$ cat config.mk
export PLATFORM = asap7
export DESIGN_NAME = second_counter
export DESIGN_NICKNAME = d
export VERILOG_FILES = /design/src/rtl/second_counter.sv
export SDC_FILE = /design/constraint.sdc
export NUM_CORES = 1
export LEC_CHECK = 0
export BUFFER_PORTS_ARGS = -buffer_cell BUFx2_ASAP7_75t_R
export CAP_MARGIN = 20
export CORE_ASPECT_RATIO = 0.75
export CORE_UTILIZATION = 50
export CORNER = BC
export CTS_CLUSTER_DIAMETER = 40
export DETAILED_ROUTE_END_ITERATION = 6
export GPL_ROUTABILITY_DRIVEN = 0
export GPL_TIMING_DRIVEN = 1
export PLACE_DENSITY = 0.73
export RECOVER_POWER = 50
export REMOVE_ABC_BUFFERS = 1
export SYNTH_ARGS = -nofsm -noshare
export SYNTH_HDL_FRONTEND = slang
export SYNTH_SLANG_ARGS = --single-unit
$ cat constraint.sdc
# times in ps, capacitances in fF
create_clock -name clk -period 298 [get_ports clk]
set_clock_uncertainty 10 [all_clocks]
set_input_delay 14.9 -clock clk [delete_from_list [all_inputs] [get_ports clk]]
set_output_delay 14.9 -clock clk [all_outputs]
set_load 2 [all_outputs]
$ cat src/rtl/second_counter.sv
// Seconds stage of the watch chain: 1 Hz prescaler, BCD seconds 00-59, minute tick on rollover.
// Latency: first sec1 increment CLK_HZ cycles after RUN entry; min_tick registered, aligned with digits 00.
// Backpressure: none; run=0 freezes prescaler and digits, clr zeroes everything and returns to IDLE.
// Optional feature: define SEC_BLINK_EN to add the registered colon/second indicator output blink.
module second_counter #(
  parameter int CLK_HZ = 50000000,
  parameter int PRE_W  = 26
) (
  input  logic       clk,
  input  logic       rst,
  input  logic       run,
  input  logic       clr,
  output logic [3:0] sec_10,
  output logic [3:0] sec1,
  output logic       min_tick,
  output logic       running
`ifdef SEC_BLINK_EN
  ,
  output logic       blink
`endif
);

  typedef enum logic [1:0] {
    IDLE  = 2'd0,
    RUN   = 2'd1,
    PAUSE = 2'd2
  } state_t;

  localparam logic [PRE_W-1:0] PRE_TC = PRE_W'(CLK_HZ - 1);

  state_t           state;
  logic [PRE_W-1:0] prescaler;
  logic [PRE_W-1:0] pre_nxt;
  logic             sec_pulse;

  // Prescaler terminal count marks the one edge per second where digits advance.
  assign sec_pulse = (prescaler == PRE_TC);
  assign pre_nxt   = sec_pulse ? '0 : prescaler + 1'b1;

  // Control FSM plus prescaler and BCD digits; counting only on edges where state is RUN.
  always_ff @(posedge clk or negedge rst) begin
    if (!rst) begin
      state     <= IDLE;
      prescaler <= '0;
      sec_10    <= 4'd0;
      sec1      <= 4'd0;
      min_tick  <= 1'b0;
      running   <= 1'b0;
    end else if (clr) begin
      // Clear wins over a same-cycle rollover, so no minute tick escapes.
      state     <= IDLE;
      prescaler <= '0;
      sec_10    <= 4'd0;
      sec1      <= 4'd0;
      min_tick  <= 1'b0;
      running   <= 1'b0;
    end else begin
      min_tick <= 1'b0;
      case (state)
        IDLE: begin
          if (run) begin
            state   <= RUN;
            running <= 1'b1;
          end
        end
        RUN: begin
          // The edge on which run falls still counts; freezing starts next cycle.
          prescaler <= pre_nxt;
          if (sec_pulse) begin
            if (sec1 > 4'd9 || sec_10 > 4'd5) begin
              // Corrupted digits recover to 00 silently.
              sec1   <= 4'd0;
              sec_10 <= 4'd0;
            end else if (sec1 != 4'd9) begin
              sec1 <= sec1 + 4'd1;
            end else if (sec_10 != 4'd5) begin
              sec1   <= 4'd0;
              sec_10 <= sec_10 + 4'd1;
            end else begin
              sec1     <= 4'd0;
              sec_10   <= 4'd0;
              min_tick <= 1'b1;
            end
          end
          if (!run) begin
            state   <= PAUSE;
            running <= 1'b0;
          end
        end
        PAUSE: begin
          if (run) begin
            state   <= RUN;
            running <= 1'b1;
          end
        end
        default: begin
          state     <= IDLE;
          prescaler <= '0;
          sec_10    <= 4'd0;
          sec1      <= 4'd0;
          running   <= 1'b0;
        end
      endcase
    end
  end

`ifdef SEC_BLINK_EN
  localparam logic [PRE_W-1:0] PRE_HALF = PRE_W'(CLK_HZ / 2);

  // Indicator tracks the first half of each second; frozen in PAUSE because the prescaler is.
  always_ff @(posedge clk or negedge rst) begin
    if (!rst) begin
      blink <= 1'b0;
    end else if (clr) begin
      blink <= 1'b0;
    end else begin
      case (state)
        // IDLE always holds prescaler at 0, which is in the first half.
        IDLE:    blink <= run;
        RUN:     blink <= (pre_nxt < PRE_HALF);
        default: blink <= blink;
      endcase
    end
  end
`endif

endmodule

==> impl_metrics.env, run 1 <==
export IMPL_critPathMaxFanout=25
export IMPL_async_flop_share_pct=100.0
export IMPL_core_rowCount=24
export IMPL_post_cts_resized=0
export IMPL_wl_um=511
export IMPL_ant_nets=0
export IMPL_hold_violations=0
export IMPL_finalPower_mw=0.2892
export IMPL_n_antenna_cell=0
export IMPL_period_needed_ps=257.2
export IMPL_slew_headroom_pct=78.47
export IMPL_grt_ovfl_total=0
export IMPL_grt_start_max_net_pins=26
export IMPL_status="completed"
export IMPL_grt_pass1_vias=1805
export IMPL_r2r_start="prescaler[15]"
export IMPL_final_layout_size_suffix_gt1_share_pct=25.49
export IMPL_drtIter0Drc=33
export IMPL_fillers=261
export IMPL_slew_viol_final=0
export IMPL_io_buffers=12
export IMPL_wl_m2_um=216
export IMPL_seq_area_um2=13.65
export IMPL_hold_path_class="in -> async"
export IMPL_wl_m3_um=231
export IMPL_core_um2=56.69
export IMPL_ys_seq_area_share_pct=47.13
export IMPL_cp_start_kind="register"
export IMPL_tritoncts="done"
export IMPL_fp_dieH_um=8.590
export IMPL_synthTopCellsByArea="DFFASRHQNx1 47%, AND3x1 6.0%, NAND2x1 5.4%, OR3x1 4.5%, OR4x1 3.9%"
export IMPL_root_buffer="BUFx2"
export IMPL_yosys_area_top_type_share_pct=47.13
export IMPL_ys_warn_count=1
export IMPL_maxCapViolCount=0
export IMPL_firstDrtPassIters=4
export IMPL_htreeDepth=2
export IMPL_die_area_um2=92.66
export IMPL_clock_sinks=36
export IMPL_drc=0
export IMPL_cts_setup_buffers=0
export IMPL_area_growth_pct=17.32
export IMPL_arrival_ps=281
export IMPL_crit_path_start="prescaler[15]"
export IMPL_worstMarginPinSlew_ps=68.89
export IMPL_insertion_delay_ps=38
export IMPL_die_w_um=10.79
export IMPL_grt_pass1_wl_um=828
export IMPL_place_inst=286
export IMPL_synth_cell_type_count=34
export IMPL_via_per_inst=6.967
export IMPL_ys_seq_elements=36
export IMPL_setup_viol=0
export IMPL_initial_utilization_pct=51.08
export IMPL_postSynthCellCount=197
export IMPL_io_pins=14
export IMPL_leakage_nw=15.34
export IMPL_critical_path_class="reg -> reg"
export IMPL_nNetsFinal=258
export IMPL_worst_slack_ps=40.76
export IMPL_routed_via_count=2111
export IMPL_multi_input_area_um2=14.07
export IMPL_layoutNonFillerInstCount=303
export IMPL_required_ps=322
export IMPL_ir_drop_v=0.002186
export IMPL_syn_cell_area_um2=28.96
export IMPL_p_per_area_mw_per_mm2=8513
export IMPL_clockBufferDepth=2
export IMPL_fin_crit_sh_pct=86.32
export IMPL_finalSetupTns_ps=0
export IMPL_cts_made_buffers=5
export IMPL_yosys_area_top_type="DFFASRHQNx1"
export IMPL_dpl_hpwl_um=354.6
export IMPL_synthFlopType="DFFASRHQNx1"
export IMPL_grt_use_total_pct=6.906
export IMPL_cp_end_kind="register"
export IMPL_wire_per_inst_um=1.686
export IMPL_max_freq_ghz=3.887
export IMPL_pre_cts_ws_ps=46.14
export IMPL_clkTransAtPathRegs_ps=25
export IMPL_grt_setup_unrepaired="false"
export IMPL_m4_wirelength_um=53
export IMPL_synth_area_per_cell_um2=0.1470
## cell families (layout without fill, tap and decap cells)
| logic type | count (synthesis) | in the layout | synth area share [%] |
|---|---|---|---|
| flops | 36 | 36 | 47.13 |
| buf+inv | 22 | 45 | 3.978 |
| other cells | 2 | 37 | 0.3021 |
| simple gates | 100 | 100 | 32.58 |
| xor+xnor | 5 | 5 | 2.769 |
| compound gates | 32 | 32 | 13.24 |
## routing by layer
| layer | track usage, % | vias up | share of wire, % |
|---|---|---|---|
| M1 | - | 782 | - |
| M2 | 18.45 | 1167 | 42 |
| M3 | 12.14 | 145 | 45 |
| M4 | 2.025 | 17 | 10 |
| M5 | 1.345 | 0 | 2.0 |
| M6 | 0 | 0 | 0 |
| M7 | 0 | - | 0 |
## layout make-up
type	instances	area share, %
Timing Repair Buffer	21	4.506
Multi-Input combinational cell	137	41.42
Sequential cell	36	40.17
Clock buffer	8	2.961
Inverter	16	2.060
Tie cell	37	4.764
Tap cell	48	4.120
## placed cells by master (no fill, tap or decap), types with 5 or more instances in the layout
| cell type | count |
|---|---|
| AO21x1 | 8 |
| OR4x1 | 11 |
| TIEHIx1 | 36 |
| DFFASRHQNx1 | 36 |
| OR3x1 | 15 |
| AND2x2 | 7 |
| NAND2x1 | 18 |
| OAI21x1 | 7 |
| BUFx2 | 26 |
| OR2x2 | 9 |
| OR5x1 | 5 |
| OA211x2 | 5 |
| AND3x1 | 20 |
| INVx1 | 16 |
## path summary, 6_finish.rpt
path | endpoint | slack [ps] | depth (start not counted)
max | prescaler[17] | 41 | 5
min | prescaler[18] | 7 | 4
max reg2reg | prescaler[17] | 41 | 5
min reg2reg | sec_10[2] | 36 | 1
max in group asynchronous | prescaler[8] | 212 | 5
min in group clk | state[0] | 13 | 4
## state kept, by name (all words and copies together), names as in the netlist
name / cells
state: 2
prescaler: 26
sec1: 4
min_tick: 1
sec_10: 3
## Yosys cell counts, types with 2 or more instances
| cell type | instances |
|---|---|
| NOR2x1 | 3 |
| OR2x2 | 9 |
| OA211x2 | 5 |
| OR4x1 | 11 |
| BUFx2 | 5 |
| OR5x1 | 5 |
| AOI211x1 | 2 |
| NOR3x1 | 2 |
| AND3x1 | 20 |
| NAND2x1 | 18 |
| AND2x2 | 7 |
| INVx1 | 16 |
| AND5x1 | 3 |
| OA21x2 | 4 |
| OR3x1 | 15 |
| OAI21x1 | 7 |
| DFFASRHQNx1 | 36 |
| XOR2x2 | 4 |
| AND4x1 | 3 |
| AO21x1 | 8 |
## timing repair
action,4_1_cts,5_1_grt
endpoints found under the hold margin,38,1
endpoints found under the setup margin,0,0
hold buffers,8,1
## worst max-delay path: stages, from the launching register on
cell and delay (ps):
DFFASRHQNx1 54, OR5x1 39, OR3x1 27, OA31x2 30, OR2x2 47, OA211x2 44
## metrics by stage
step                instance area (um^2)  hold slack, ps  utilization (%)
global placement                   32.31           21.97            57.00
detailed placement                 32.31           21.81            57.00
CTS                                33.90          0.4928            59.80
floorplan                          30.03          -12.00                -
finish                             33.97           7.246            59.93
global route                       33.97           7.176            59.93
## power by group
part           total, mW  switching [mW]  internal [mW]
Clock              0.143          0.0597         0.0828
Combinational     0.0362          0.0227         0.0135
Sequential         0.110         0.00435          0.106
Total              0.289          0.0868          0.202
Note: power is estimated with default switching activity, not from simulation.
==> inputs of run 2 (changes only) <==
- ABC_CLOCK_PERIOD_IN_PS: unset -> 298
- CORE_UTILIZATION: 50 -> 35
- PLACE_DENSITY: 0.73 -> 0.56
==> run 2 against run 1 <==
Global-route usage fell by 1.4 points. Register-to-register slack barely moved. Clock power barely moved. Core utilization fell by 17 points. Power rose by 0.27%. Hold slack got worse by 1.1 ps. Non-clock buffer count did not move. Cell area rose by 0.69%. Flip-flop and latch count did not move. Worst setup slack improved by 0.50 ps. Clock-buffer cell count did not move. Critical endpoint unchanged. Highest routed layer unchanged.
==> impl_metrics.env, run 2 (synthesis gave the netlist of run 1 again) <==
export IMPL_grt_pass1_wl_um=872
export IMPL_crit_path_max_incr_delay_ps=56
export IMPL_final_cell_mix="36 x DFFASRHQNx1, 36 x TIEHIx1, 26 x BUFx2"
export IMPL_wl_m2_um=244
export IMPL_root_buffer="BUFx2"
export IMPL_place_area_um2=32.54
export IMPL_setup_viol=0
export IMPL_area_growth_pct=18.13
export IMPL_core_rowCount=28
export IMPL_crit_buf_inv=0
export IMPL_fp_dieH_um=9.877
export IMPL_slew_headroom_pct=78.87
export IMPL_nNetsFinal=258
export IMPL_firstDrtPassIters=3
export IMPL_period_needed_ps=256.7
export IMPL_grt_start_max_net_pins=26
export IMPL_routed_via_count=2034
export IMPL_die_w_um=12.50
export IMPL_path_cells="OR4x1 > OR3x1 > OA31x2 > OR2x2 > OA211x2"
export IMPL_leakage_nw=15.34
export IMPL_io_buffers=12
export IMPL_arrival_ps=281
export IMPL_dpl_hpwl_um=369.6
export IMPL_wl_um=519
export IMPL_io_pins=14
export IMPL_fin_area_um2=34.20
export IMPL_hold_path_class="in -> async"
export IMPL_drc=0
export IMPL_htreeDepth=2
export IMPL_p_per_area_mw_per_mm2=8478
export IMPL_hold_violations=0
export IMPL_wire_per_inst_um=1.669
export IMPL_insertion_delay_ps=39
export IMPL_clock_sinks=36
export IMPL_largestRegisters="prescaler x26, sec1 x4, sec_10 x3"
export IMPL_max_freq_ghz=3.895
export IMPL_grt_ovfl_total=0
export IMPL_cts_setup_buffers=0
export IMPL_cts_made_buffers=5
export IMPL_n_antenna_cell=0
export IMPL_finalSetupTns_ps=0
export IMPL_cpLargestDelayFamily="simple AND/OR/NAND/NOR gates"
export IMPL_largest_reg_flops=26
export IMPL_critical_path_class="reg -> reg"
export IMPL_grt_setup_unrepaired="false"
export IMPL_via_per_inst=6.540
export IMPL_clkTransAtPathRegs_ps=26
export IMPL_fin_crit_sh_pct=86.15
export IMPL_ir_drop_v=0.002044
export IMPL_drtIter0Drc=82
export IMPL_critPathMaxFanout=25
export IMPL_grt_use_total_pct=5.518
export IMPL_wl_m3_um=232
export IMPL_grt_pass1_vias=1850
export IMPL_cp_start_kind="register"
export IMPL_clockBufferDepth=2
export IMPL_die_area_um2=123.5
export IMPL_slew_viol_final=0
export IMPL_status="completed"
export IMPL_required_ps=322
export IMPL_final_layout_size_suffix_gt1_share_pct=25.49
export IMPL_regMostFlops="prescaler"
export IMPL_worstMarginPinSlew_ps=67.62
export IMPL_tritoncts="done"
export IMPL_core_um2=79.20
export IMPL_cp_end_kind="register"
export IMPL_crit_path_top_delay_cell="DFFASRHQNx1"
export IMPL_maxCapViolCount=0
export IMPL_fin_util_pct=43.19
export IMPL_initial_utilization_pct=36.56
export IMPL_m4_wirelength_um=31
export IMPL_ant_nets=0
-- run 2: power breakdown --
| group | total (mW) | switching (mW) | internal (mW) | leakage, nW |
|---|---|---|---|---|
| clock network | 0.143 | 0.0606 | 0.0828 | 0.826 |
| logic | 0.0362 | 0.0227 | 0.0135 | 10.9 |
| registers | 0.110 | 0.00431 | 0.106 | 3.62 |
-- run 2: timing repair --
action,4_1_cts,5_1_grt
hold endpoints to repair,39,0
hold buffers,9,0
resized for setup,0,0
-- run 2: metal layers --
layer / share of wire (%) / up-vias / GRT usage [%]
M1: - / 782 / -
M2: 47 / 1161 / 14.92
M3: 45 / 76 / 9.370
M4: 6.0 / 15 / 1.713
M5: 1.9 / 0 / 1.215
M6: 0 / 0 / 0
M7: 0 / - / 0
-- run 2: layout make-up --
cell class	count	area, um^2
Timing Repair Buffer	21	1.531
Tie cell	37	1.618
Multi-Input combinational cell	137	14.07
Sequential cell	36	13.65
Clock buffer	8	1.006
Fill cell	404	44.99
Tap cell	56	1.633
Inverter	16	0.6998
-- run 2: tightest hold or removal path: cells and delay by family --
kind     cells  cell delay [ps]
buf+inv      4               62
-- run 2: final timing paths --
check,cells after the start,start,slack [ps],end
worst max-delay path,5,prescaler[2],41,prescaler[17]
max in group asynchronous,5,rst,214,prescaler[22]
worst min register to register,1,sec_10[2],35,sec_10[2]
min in group clk,4,run,11,state[0]
worst max register to register,5,prescaler[2],41,prescaler[17]
worst min-delay path,4,rst,6,prescaler[23]
-- run 2: metrics by stage --
step	hold slack, ps	total power [mW]	worst slack [ps]	std cells
5_1_grt	5.423	0.3001	34.07	311
2_1_floorplan	-12.00	0.1391	66.66	226
6_report	6.192	0.2900	41.26	311
4_1_cts	5.961	0.2928	41.95	311
3_3_place_gp	22.68	0.1475	49.17	294
3_5_place_dp	22.31	0.1476	46.47	294
==> inputs of run 3 (changes only) <==
- ABC_AREA: unset -> 1
- CAP_MARGIN: 20 -> 40
- SLEW_MARGIN: unset -> 10
==> run 3 against run 2 <==
First-iteration DRC count fell by 38%. Sequential share of layout area down 8.6 points. Critical path type unchanged. Core utilization decreased by 2.4 points. Non-clock buffer count is 4 higher. Sequential power increased by 9%. Largest cell class unchanged.
==> impl_metrics.env, run 3 <==
export IMPL_required_ps=316
export IMPL_endpoint="prescaler[14]"
export IMPL_clock_sinks=36
export IMPL_cpLargestDelayFamily="simple AND/OR/NAND/NOR gates"
export IMPL_core_um2=106.8
export IMPL_power_frac_comb_pct=17.5
export IMPL_period_needed_ps=247.0
export IMPL_r2r_start="prescaler[18]"
export IMPL_htreeDepth=2
export IMPL_largest_reg_flops=26
export IMPL_initial_utilization_pct=35.76
export IMPL_critPathMaxFanout=12
export IMPL_status="completed"
export IMPL_wl_m2_um=343
export IMPL_io_buffers=12
export IMPL_max_freq_ghz=4.049
export IMPL_cts_made_buffers=5
export IMPL_worst_r2r_endpoint="prescaler[14]"
export IMPL_fillers=551
export IMPL_crit_path_top_delay_cell="DFFASRHQNx1"
export IMPL_reg2reg_depth=9
export IMPL_final_common_cell="NAND2x1"
export IMPL_crit_path_start="prescaler[18]"
export IMPL_post_cts_resized=0
export IMPL_drtIter0Drc=51
export IMPL_synthTopCellsByArea="DFFASRHQNx1 36%, NAND2x1 11%, NOR2x1 8.9%, AND3x1 4.8%, NOR3x1 4.6%"
export IMPL_final_cell_mix="46 x NAND2x1, 39 x NOR2x1, 36 x DFFASRHQNx1, 36 x TIEHIx1, 35 x INVx1"
export IMPL_synthFlopType="DFFASRHQNx1"
export IMPL_postSynthCellCount=286
export IMPL_final_layout_size_suffix_gt1_share_pct=22.97
export IMPL_die_w_um=14.06
export IMPL_critical_path_class="reg -> reg"
export IMPL_synth_cell_type_count=35
export IMPL_ys_seq_area_share_pct=35.73
export IMPL_cp_start_kind="register"
export IMPL_yosysMostFrequentCell="NAND2x1"
export IMPL_via_per_inst=6.010
export IMPL_grt_pass1_wl_mm=1.137
export IMPL_wl_um=703
export IMPL_grt_pass1_vias=2305
export IMPL_largestRegisters="prescaler x26, sec1 x4, sec_10 x3"
export IMPL_clockBufferDepth=2
export IMPL_area_growth_pct=14.16
export IMPL_nNetsFinal=347
export IMPL_multi_input_area_um2=21.48
export IMPL_path_cells="INVx3 > NOR2x2 > INVx1 > NOR2x1 > NAND2x1 > NOR2x1 > OAI21x1 > BUFx3 > AND3x2"
export IMPL_slew_viol_final=0
export IMPL_path_depth=9
export IMPL_ys_warn_count=1
export IMPL_worst_slack_ps=51.04
export IMPL_seq_area_um2=13.65
export IMPL_synth_area_per_cell_um2=0.1336
export IMPL_cpMostUsedCell="NOR2x1"
export IMPL_root_buffer="BUFx4"
export IMPL_grt_setup_unrepaired="false"
export IMPL_synth_top_cells_by_count="46 x NAND2x1, 39 x NOR2x1, 36 x DFFASRHQNx1, 33 x INVx1, 21 x AND3x1"
export IMPL_async_flop_share_pct=100.0
export IMPL_clkTransAtPathRegs_ps=17
export IMPL_grt_ovfl_total=0
export IMPL_grt_start_max_net_pins=36
export IMPL_pwr_share_seq_pct=34.8
export IMPL_worstMarginPinSlew_ps=118.1
export IMPL_clkPwrFrac_pct=47.7
export IMPL_switchingPower_mw=0.1130
export IMPL_grt_use_total_pct=5.840
export IMPL_crit_path_max_incr_delay_ps=63
export IMPL_arrival_ps=265
export IMPL_drc=0
export IMPL_insertion_delay_ps=42
export IMPL_n_antenna_cell=0
export IMPL_r2r_setup_slack_ps=51
export IMPL_die_area_um2=155.4
export IMPL_wl_m3_um=301
export IMPL_ir_drop_v=0.002266
export IMPL_hold_path_class="in -> async"
export IMPL_fin_crit_sh_pct=82.87
export IMPL_firstDrtPassIters=3
export IMPL_dpl_hpwl_um=529.5
export IMPL_slew_headroom_pct=63.09
export IMPL_crit_buf_inv=3
export IMPL_tritoncts="done"
export IMPL_leakage_nw=19.79
export IMPL_io_pins=14
export IMPL_core_rowCount=33
export IMPL_routed_via_count=2464
export IMPL_pre_cts_ws_ps=53.02
export IMPL_ys_seq_elements=36
export IMPL_hold_violations=0
export IMPL_yosys_area_top_type="DFFASRHQNx1"
export IMPL_regMostFlops="prescaler"
export IMPL_maxCapViolCount=0
export IMPL_ant_nets=0
export IMPL_m4_wirelength_um=41
export IMPL_cp_end_kind="register"
export IMPL_wire_per_inst_um=1.715
export IMPL_setup_viol=0
export IMPL_switching_share_pct=32.80
export IMPL_finalSetupTns_ps=0
export IMPL_yosys_area_top_type_share_pct=35.73
export IMPL_syn_cell_area_um2=38.20
export IMPL_fin_util_pct=40.83
export IMPL_p_per_area_mw_per_mm2=7899
export IMPL_internal_power_mw=0.2315
export IMPL_fp_dieH_um=11.05
-- run 3: cell count changes after synthesis, moves of 9 or more --
cell and delta:
NAND2x1 +28, NOR3x1 +9, NOR2x2 +10, NOR2x1 +36
OR3x1 -14, INVx1 +17
-- run 3: worst min path at each step --
stage                          to  slack, ps  cells past startpoint
floorplan                min_tick        -12                      0
global placement         state[1]         18                      2
detailed placement       state[1]         18                      2
CTS                 prescaler[18]        0.3                      5
global route        prescaler[18]          2                      5
finish              prescaler[18]          3                      5
-- run 3: metal layers --
layer  vias up  part of all wire, %  track usage [%]
M1         967                    -                -
M2        1392                   49            15.56
M3          87                   43            9.815
M4          18                  5.8            1.828
M5           0                  2.3            1.644
M6           0                    0                0
M7           -                    0                0
-- run 3: cells by family (layout without fill, tap and decap cells) --
| kind of cell | count (synthesis) | in the layout | share of synthesized area (%) |
|---|---|---|---|
| AO/OA/AOI/OAI | 30 | 30 | 8.817 |
| AND/OR/NAND/NOR | 161 | 161 | 44.43 |
| buffers and inverters | 50 | 73 | 7.824 |
| flip-flops | 36 | 36 | 35.73 |
| other | 2 | 37 | 0.2290 |
| XOR/XNOR | 7 | 7 | 2.977 |
-- run 3: metrics by stage --
step / total power, mW / instance area (um^2) / hold slack [ps] / instances
floorplan: 0.1631 / 38.62 / -12.00 / 311
global placement: 0.1795 / 41.68 / 17.99 / 392
detailed placement: 0.1809 / 41.83 / 18.40 / 393
CTS: 0.3484 / 43.64 / 0.2858 / 410
global route: 0.3575 / 43.61 / 2.024 / 410
finish: 0.3445 / 43.61 / 3.044 / 410
-- run 3: cell type report --
class / instances / share of cell area, %
Multi-Input combinational cell: 198 / 49.25
Clock buffer: 8 / 2.641
Inverter: 40 / 4.246
Timing Repair Buffer: 25 / 4.447
Tie cell: 37 / 3.711
Sequential cell: 36 / 31.29
Tap cell: 66 / 4.413
-- run 3: repair_timing --
action | in CTS | in global routing
endpoints found under the hold margin | 38 | 0
setup buffers | 0 | 0
endpoints found under the setup margin | 0 | 0
hold buffers | 9 | 0
-- run 3: power groups by stage --
stage / Sequential [mW] / Clock (mW) / Combinational (mW)
after CTS: 0.120 / 0.168 / 0.0609
after global routing: 0.120 / 0.174 / 0.0637
final: 0.120 / 0.164 / 0.0604
after global placement: 0.123 / 0 / 0.0567
after detailed placement: 0.123 / 0 / 0.0581
after floorplan: 0.122 / 0 / 0.0413
-- run 3: worst reg2reg max path, delay by kind of cell, from the launching register on --
kind | cells | stage delay, ps
and+or+nand+nor | 5 | 67
DFF | 1 | 63
AOI/OAI and AO/OA | 1 | 33
buffers and inverters | 3 | 61
